`src/rtl/color_config_master.sv`:
```
// Config-bus initiator: buffers register writes in a FIFO and issues them as
// active-low C_Valid pulses, with ack timeout. Define COLOR_CFG_RETRY_EN to re-issue on timeout.
module color_config_master #(
  parameter int C_ADDR_WIDTH = 4,
  parameter int C_DATA_WIDTH = 16,
  parameter int FIFO_DEPTH   = 4,
  parameter int TIMEOUT      = 15,
  parameter int MAX_RETRY    = 2
) (
  input  logic                    Clk,
  input  logic                    rst_n,
  input  logic                    Req_Valid,
  input  logic [C_ADDR_WIDTH-1:0] Req_Addr,
  input  logic [C_DATA_WIDTH-1:0] Req_Data,
  output logic                    Req_Rdy,
  output logic [C_ADDR_WIDTH-1:0] C_Addr,
  output logic [C_DATA_WIDTH-1:0] C_Data,
  output logic                    C_Valid,
  input  logic                    C_Rdy,
  output logic                    Busy,
  output logic                    Done,
  output logic                    Err,
  output logic [C_ADDR_WIDTH-1:0] Err_Addr
);

  localparam int PW = $clog2(FIFO_DEPTH);
  localparam int CW = PW + 1;
  localparam int TW = $clog2(TIMEOUT);
  localparam int EW = C_ADDR_WIDTH + C_DATA_WIDTH;

  if ((FIFO_DEPTH < 2) || ((FIFO_DEPTH & (FIFO_DEPTH - 1)) != 0) ||
      (TIMEOUT < 2) || (MAX_RETRY < 0)) begin : g_bad_param
    $error("color_config_master: illegal parameter value");
  end

  typedef enum logic [1:0] {IDLE, ISSUE, WAIT} state_t;

  state_t                  state_q, state_d;
  logic [EW-1:0]           mem_q [FIFO_DEPTH];
  logic [EW-1:0]           mem_d [FIFO_DEPTH];
  logic [PW-1:0]           wr_ptr_q, wr_ptr_d, rd_ptr_q, rd_ptr_d;
  logic [CW-1:0]           count_q, count_d;
  logic [TW-1:0]           timer_q, timer_d;
  logic [C_ADDR_WIDTH-1:0] c_addr_q, c_addr_d, err_addr_q, err_addr_d;
  logic [C_DATA_WIDTH-1:0] c_data_q, c_data_d;
  logic                    c_valid_q, c_valid_d;
  logic                    done_q, done_d, err_q, err_d;
  logic                    push, pop;
`ifdef COLOR_CFG_RETRY_EN
  localparam int RW = (MAX_RETRY < 1) ? 1 : $clog2(MAX_RETRY + 1);
  logic [RW-1:0]           retry_q, retry_d;
`endif

  assign Req_Rdy  = (count_q != CW'(FIFO_DEPTH));
  assign Busy     = (count_q != '0) || (state_q != IDLE);
  assign C_Addr   = c_addr_q;
  assign C_Data   = c_data_q;
  assign C_Valid  = c_valid_q;
  assign Done     = done_q;
  assign Err      = err_q;
  assign Err_Addr = err_addr_q;

  always_comb begin
    push     = Req_Valid && Req_Rdy;
    pop      = (state_q == IDLE) && (count_q != '0);
    mem_d    = mem_q;
    wr_ptr_d = wr_ptr_q;
    rd_ptr_d = rd_ptr_q;
    if (push) begin
      mem_d[wr_ptr_q] = {Req_Addr, Req_Data};
      wr_ptr_d        = wr_ptr_q + PW'(1);
    end
    if (pop) rd_ptr_d = rd_ptr_q + PW'(1);
    count_d = count_q + CW'(push) - CW'(pop);
  end

  always_comb begin
    state_d    = state_q;
    c_addr_d   = c_addr_q;
    c_data_d   = c_data_q;
    timer_d    = timer_q;
    done_d     = 1'b0;
    err_d      = 1'b0;
    err_addr_d = err_addr_q;
`ifdef COLOR_CFG_RETRY_EN
    retry_d    = retry_q;
`endif
    case (state_q)
      IDLE: begin
        if (pop) begin
          {c_addr_d, c_data_d} = mem_q[rd_ptr_q];
          state_d              = ISSUE;
`ifdef COLOR_CFG_RETRY_EN
          retry_d              = '0;
`endif
        end
      end
      ISSUE: begin
        state_d = WAIT;
        timer_d = '0;
      end
      WAIT: begin
        // Acks seen in IDLE/ISSUE are stale and never reach this branch.
        if (!C_Rdy) begin
          done_d  = 1'b1;
          state_d = IDLE;
        end else if (timer_q == TW'(TIMEOUT - 1)) begin
`ifdef COLOR_CFG_RETRY_EN
          if (retry_q < RW'(MAX_RETRY)) begin
            retry_d = retry_q + RW'(1);
            state_d = ISSUE;
          end else begin
            err_d      = 1'b1;
            err_addr_d = c_addr_q;
            state_d    = IDLE;
          end
`else
          err_d      = 1'b1;
          err_addr_d = c_addr_q;
          state_d    = IDLE;
`endif
        end else begin
          timer_d = timer_q + TW'(1);
        end
      end
      default: state_d = IDLE;
    endcase
    // C_Valid is a registered copy of "next cycle is ISSUE".
    c_valid_d = (state_d != ISSUE);
  end

  always_ff @(posedge Clk or negedge rst_n) begin
    if (!rst_n) begin
      state_q    <= IDLE;
      for (int i = 0; i < FIFO_DEPTH; i++) mem_q[i] <= '0;
      wr_ptr_q   <= '0;
      rd_ptr_q   <= '0;
      count_q    <= '0;
      timer_q    <= '0;
      c_addr_q   <= '0;
      c_data_q   <= '0;
      c_valid_q  <= 1'b1;
      done_q     <= 1'b0;
      err_q      <= 1'b0;
      err_addr_q <= '0;
`ifdef COLOR_CFG_RETRY_EN
      retry_q    <= '0;
`endif
    end else begin
      state_q    <= state_d;
      mem_q      <= mem_d;
      wr_ptr_q   <= wr_ptr_d;
      rd_ptr_q   <= rd_ptr_d;
      count_q    <= count_d;
      timer_q    <= timer_d;
      c_addr_q   <= c_addr_d;
      c_data_q   <= c_data_d;
      c_valid_q  <= c_valid_d;
      done_q     <= done_d;
      err_q      <= err_d;
      err_addr_q <= err_addr_d;
`ifdef COLOR_CFG_RETRY_EN
      retry_q    <= retry_d;
`endif
    end
  end

endmodule

```
`config.mk`:
```
export PLATFORM = asap7
export DESIGN_NAME = color_config_master
export DESIGN_NICKNAME = d
export VERILOG_FILES = /design/src/rtl/color_config_master.sv
export SDC_FILE = /design/constraint.sdc
export NUM_CORES = 1
export LEC_CHECK = 0
export BUFFER_PORTS_ARGS = -buffer_cell BUFx2_ASAP7_75t_R
export CORE_MARGIN = 0.5
export CORE_UTILIZATION = 40
export CORNER = BC
export DETAILED_ROUTE_END_ITERATION = 12
export SYNTH_ARGS = -nofsm -noshare
export SYNTH_HDL_FRONTEND = slang
export SYNTH_SLANG_ARGS = --single-unit
```
`constraint.sdc`:
```
# times in ps, capacitances in fF
create_clock -name Clk -period 270 [get_ports Clk]
set_input_delay 81 -clock Clk [delete_from_list [all_inputs] [get_ports Clk]]
set_output_delay 81 -clock Clk [all_outputs]
set_load 2 [all_outputs]
```
==> After elaboration in Yosys (flattened, before gate mapping) <==
Cells that the tools add are included.
{ "totals": {"regBits": 120, "output_inout_bits": 29, "word_cells": 61} }
{ "classes": {"add_sub_neg": 5, "order_cmp": 3, "eq_ne": 7, "n_mux": 18, "bitwise_logic": 2, "n_reduce_logical": 11} }
{ "op_table": {"columns": ["op", "n"], "rows": [
  ["bitwise mux 80 bit", 1],
  ["2-to-1 mux 20 bit", 3],
  ["binary-select mux 20 bit (select 2 bit)", 1],
  ["demux 20 bit (select 2 bit)", 1],
  ["2-to-1 mux 4 bit", 2],
  ["case mux 4 bit (2 select lines)", 1],
  ["greater-or-equal comparator 3 bit, second input constant", 2],
  ["2-to-1 mux 2 bit", 3],
  ["NOT 2 -> 3 bit", 2],
  ["case mux 2 bit (3 select lines)", 1],
  ["AND reduction 3 bit", 2],
  ["2-to-1 mux 1 bit", 5],
  ["adder 2 x 1 -> 2 bit, second input constant", 2],
  ["adder 4 x 1 -> 4 bit, second input constant", 1],
  ["== test 4 bit, second input constant", 1],
  ["inequality test 2 bit, second input constant", 2],
  ["nonzero test 2 bit", 2],
  ["adder 3 x 1 -> 3 bit", 1],
  ["logical AND 1 bit", 3],
  ["< comparator 3 x 1 -> 1 bit, second input constant", 1],
  ["inequality test 3 bit, second input constant", 1],
  ["nonzero test 3 bit", 1],
  ["subtractor 3 x 1 -> 3 bit", 1],
  ["== test 2 x 1 -> 1 bit, second input constant", 1],
  ["5 further kinds", 5]
]} }

==> Depth between registers and ports, before layout <==
{ "depth": {"word_depth": 6, "mapped_depth": 9} }

==> Worst setup path after synthesis <==
Ideal clock, no wire load.
{ "synth_path": {"path_type": "reg-to-reg", "start": "register count_q[1]", "end": "register count_q[2]", "arrival_ps": 216.3, "required_time_ps": 255.3, "setup_slack_ps": 39.0, "path_stages_with_launch": 9, "path_buffers": 1, "synth_period_minus_slack_ps": 231.0, "cell_sequence": "DFFASRHQNx1 > AND2x4 > AO21x2 > BUFx6f > OR2x6 > AOI21x1 > FAx1 > XNOR2x2 > XNOR2x2"} }
{ "synth_between": {"elab_chain_len": 4, "word_cells_on_any_way": 6, "cone_classes": "2 x add/sub; 1 x eq/ne; 3 x reduce/logical"} }
{ "synth_lines": {"columns": ["element", "line", "rtl"], "rows": [
  ["start, declared", "42", "logic [CW-1:0] count_q, count_d;"],
  ["start signal, assigned", "154", "count_q <= count_d;"],
  ["inequality test 3 bit", "54", "assign Req_Rdy = (count_q != CW'(FIFO_DEPTH));"],
  ["logical AND 1 bit", "64", "push = Req_Valid && Req_Rdy;"],
  ["adder 3 x 1 -> 3 bit", "74", "count_d = count_q + CW'(push) - CW'(pop);"],
  ["subtractor 3 x 1 -> 3 bit (*)", "74", null],
  ["net count_d[2]", "42", null]
]} }
The timed path passes the listed nets; every way through them passes the cells marked *.
A chain may end at the register's enable or synchronous reset.

==> Worst setup path in the final report <==
{ "layout_path": {"start": "register count_q[0]", "end": "output port Busy"} }
{ "layout_between": {"elab_chain_len": 2} }
{ "layout_lines": {"columns": ["element", "line", "rtl"], "rows": [
  ["nonzero test 3 bit", "55", "assign Busy = (count_q != '0) || (state_q != IDLE);"],
  ["logical OR 1 bit", "55", null],
  ["end, declared", "20", "output logic Busy,"]
]} }
No other way between the ends.

==> out/results.txt <==
post-synth top area share = 52.1%
CP Data Arrival Time = 182 ps
Port-buffer cells = 52
Slew headroom = 68.8%
Pins Over Slew Limit = 0
Hold Path Class = in -> async
vias in the first global route = 5550
detailed-router iteration count before antenna repair = 4
core area = 214 um2
post-route DRC violation count = 0
number of cells on the worst reg-to-reg path = 8
Synth Cell Area = 87.2 um2
die outline width = 15.8 um
status = complete, no violations
starting density of the core = 40.7%
Total Routing Usage GR = 8.90%
Clk network pwr share = 20.7%
Yosys Warn Count = 1
Power Dens Cells = 38200 nW/um2
layout net count = 810
Sw Pwr = 1.37 mW
cells after synthesis = 613
crit path max fanout = 5
H-tree depth = 4
Synth area leader = DFFASRHQNx1
post-route ant nets = 0
per-cell routed wire length = 1.91 um
crit path capture = Busy
CP startpoint kind = flip-flop
synth cell count leaders = 120 x DFFASRHQNx1, 104 x INVx1, 80 x AO21x1, 49 x NAND2x1, 46 x OA211x2
via count = 5920
largest net degree at the start of global routing = 47
async set or reset register ratio after synthesis = 100%
Congestion Overflow GR = 0
Leak = 48.9 nW
Clock Pin Slew Worst Setup and Hold Paths = 11 ps
setup violators final = 0
Critical Path Sink Type = output pin
r2r setup slk = 45 ps
DR vias/cell = 6.54
CP max stage delay = 53 ps
Fmax = 3.80 GHz
reg2reg start = count_q[0]$_DFF_PN0_
initial drt markers = 119
FF-to-FF End = count_q[2]$_DFF_PN0_
worst ir drop on vdd = 9.45 mV
P&R area growth vs syn = 18.5%
clk root buf = BUFx4
worst path cell trace = AND2x4, AND4x1, INVx1, BUFx2
Clock Sinks = 120
CTS tree = done
most frequent cell after synthesis = DFFASRHQNx1
setup TNS = 0 ps
distinct cell type count after synthesis = 29
Switching Share = 34.8%
worst-margin pin slew = 99.9 ps
Logic pwr share = 45.1%
part of the power in registers = 34.2%
Final period util = 97.6%
Worst EP required = 189 ps
die height = 15.8 um
first-pass GRT wire length = 2770 um
hold slack final = 25.0 ps
Routed WL = 1730 um
clk_skew = 5.65 ps
layout cell share with drive strength beyond 1 = 25.2%
#FFs+latches synth = 120
critical path's slowest cell = DFFASRHQNx1
DIE AREA = 249 um2
RD Place Congestion = 0.554
ranking of synthesized cells by area = DFFASRHQNx1 52%, AO21x1 8.0%, OA211x2 6.2%, INVx1 5.2%, NAND2x1 4.9%
Hold Violations, Final = 0
top_reg_cell synth = DFFASRHQNx1
register area share after synthesis = 52.1%
syn avg cell area = 0.142 um2
CTS Buf Count = 17
antenna cells = 0
IO Pins = 53
clk buf depth = 2
RSZ-0062 raised after global routing = no
Crit Path Class = reg -> out
max-cap violations = 0
Pint = 2.58 mW
Worst setup startpoint = count_q[0]$_DFF_PN0_
clock latency on the worst-skew pair = 64 ps
post-layout minimum cycle time = 263 ps
detailed placement HPWL = 1160 um
num rows = 54
[repair_timing]
item                       in CTS  in global routing
resized for setup               0                  0
hold buffers                    0                  0
setup buffers                   1                  1
setup endpoints to repair       1                  1
[area by class of cell]
class	count	area [um2]
Tap cell	108	3.15
Clock buffer	27	5.25
Tie cell	120	5.25
Fill cell	1115	111
Timing Repair Buffer	78	6.31
Inverter	105	4.61
Sequential cell	120	45.5
Multi-Input combinational cell	343	33.0
Clock inverter	4	0.306
[power groups by stage]
stage	combinational (mW)	sequential, mW	clock [mW]
2_1_floorplan	1.61	1.31	0
3_3_place_gp	1.74	1.37	0
3_5_place_dp	1.76	1.37	0
4_1_cts	1.78	1.35	0.826
5_1_grt	1.87	1.37	0.851
6_report	1.78	1.35	0.820
[metrics by stage]
step                      utilization (%)  area, um2  setup WS, ps  cells  power [mW]
after floorplan                         -       92.4          39.0    732        2.92
after global placement               45.6       97.6          33.7    872        3.11
after detailed placement             45.6       97.6          32.2    872        3.13
after CTS                            48.2        103         0.448    904        3.96
after global routing                 48.3        103         0.948    905        4.09
final                                48.3        103          6.57    905        3.95
[flip-flops by register name (all words and copies together) (netlist names)]
signal    count
C_Valid       1
count_q       3
C_Addr        4
Done          1
wr_ptr_q      2
Err           1
timer_q       4
mem_q        80
Err_Addr      4
rd_ptr_q      2
C_Data       16
state_q       2
[worst max-delay path, delay by kind of cell, from the launching register on]
kind                   cells  cell delay (ps)
DFF                        1               53
and+or+nand+nor            2               43
buffers and inverters      2               21
[cell families (layout without fill, tap and decap cells)]
| group | after synthesis | in the layout | share of synthesized area [%] |
|---|---|---|---|
| and+or+nand+nor | 169 | 169 | 17.2 |
| DFF | 120 | 120 | 52.1 |
| buffers and inverters | 149 | 214 | 9.99 |
| adders and majority gates | 1 | 1 | 0.234 |
| other | 1 | 120 | 0.0501 |
| xor gates and xnor gates | 7 | 7 | 1.30 |
| AOI/OAI and AO/OA | 166 | 166 | 19.0 |
[how the worst min path moves through the flow]
stage / to / slack (ps) / start
final: mem_q[71]$_DFFE_PN0P_ / 25 / rst_n
after global routing: mem_q[71]$_DFFE_PN0P_ / 23 / rst_n
after CTS: mem_q[71]$_DFFE_PN0P_ / 25 / rst_n
after detailed placement: mem_q[55]$_DFFE_PN0P_ / 40 / mem_q[55]$_DFFE_PN0P_
after global placement: mem_q[55]$_DFFE_PN0P_ / 40 / mem_q[55]$_DFFE_PN0P_
after floorplan: mem_q[55]$_DFFE_PN0P_ / 38 / mem_q[55]$_DFFE_PN0P_
[cell usage in the layout (no fill, tap or decap), types with 3 or more instances in the layout]
cell type | synthesis | final
DFFASRHQNx1 | 120 | 120
TIEHIx1 | 1 | 120
INVx1 | 104 | 104
AO21x1 | 80 | 80
BUFx2 | 18 | 52
NAND2x1 | 49 | 49
OA211x2 | 46 | 46
AND3x1 | 43 | 43
NOR2x1 | 41 | 41
OA21x2 | 28 | 28
OR3x1 | 25 | 25
BUFx3 | 17 | 23
BUFx10 | 0 | 16
XNOR2x2 | 5 | 5
BUFx8 | 0 | 5
AO21x2 | 4 | 4
AND4x1 | 4 | 4
OAI21x1 | 4 | 4
BUFx12 | 0 | 4
BUFx6f | 9 | 4
AND2x2 | 3 | 3
INVx3 | 0 | 3
[routing by layer]
| metal | GRT usage (%) | wire length, um | vias to the layer above |
|---|---|---|---|
| M7 | 0 | 0 | - |
| M6 | 0 | 0 | 2 |
| M5 | 2.53 | 45 | 2 |
| M4 | 2.69 | 140 | 52 |
| M3 | 17.5 | 859 | 324 |
| M2 | 21.0 | 684 | 3330 |
| M1 | - | - | 2210 |
(Power assumes the default switching activity.)
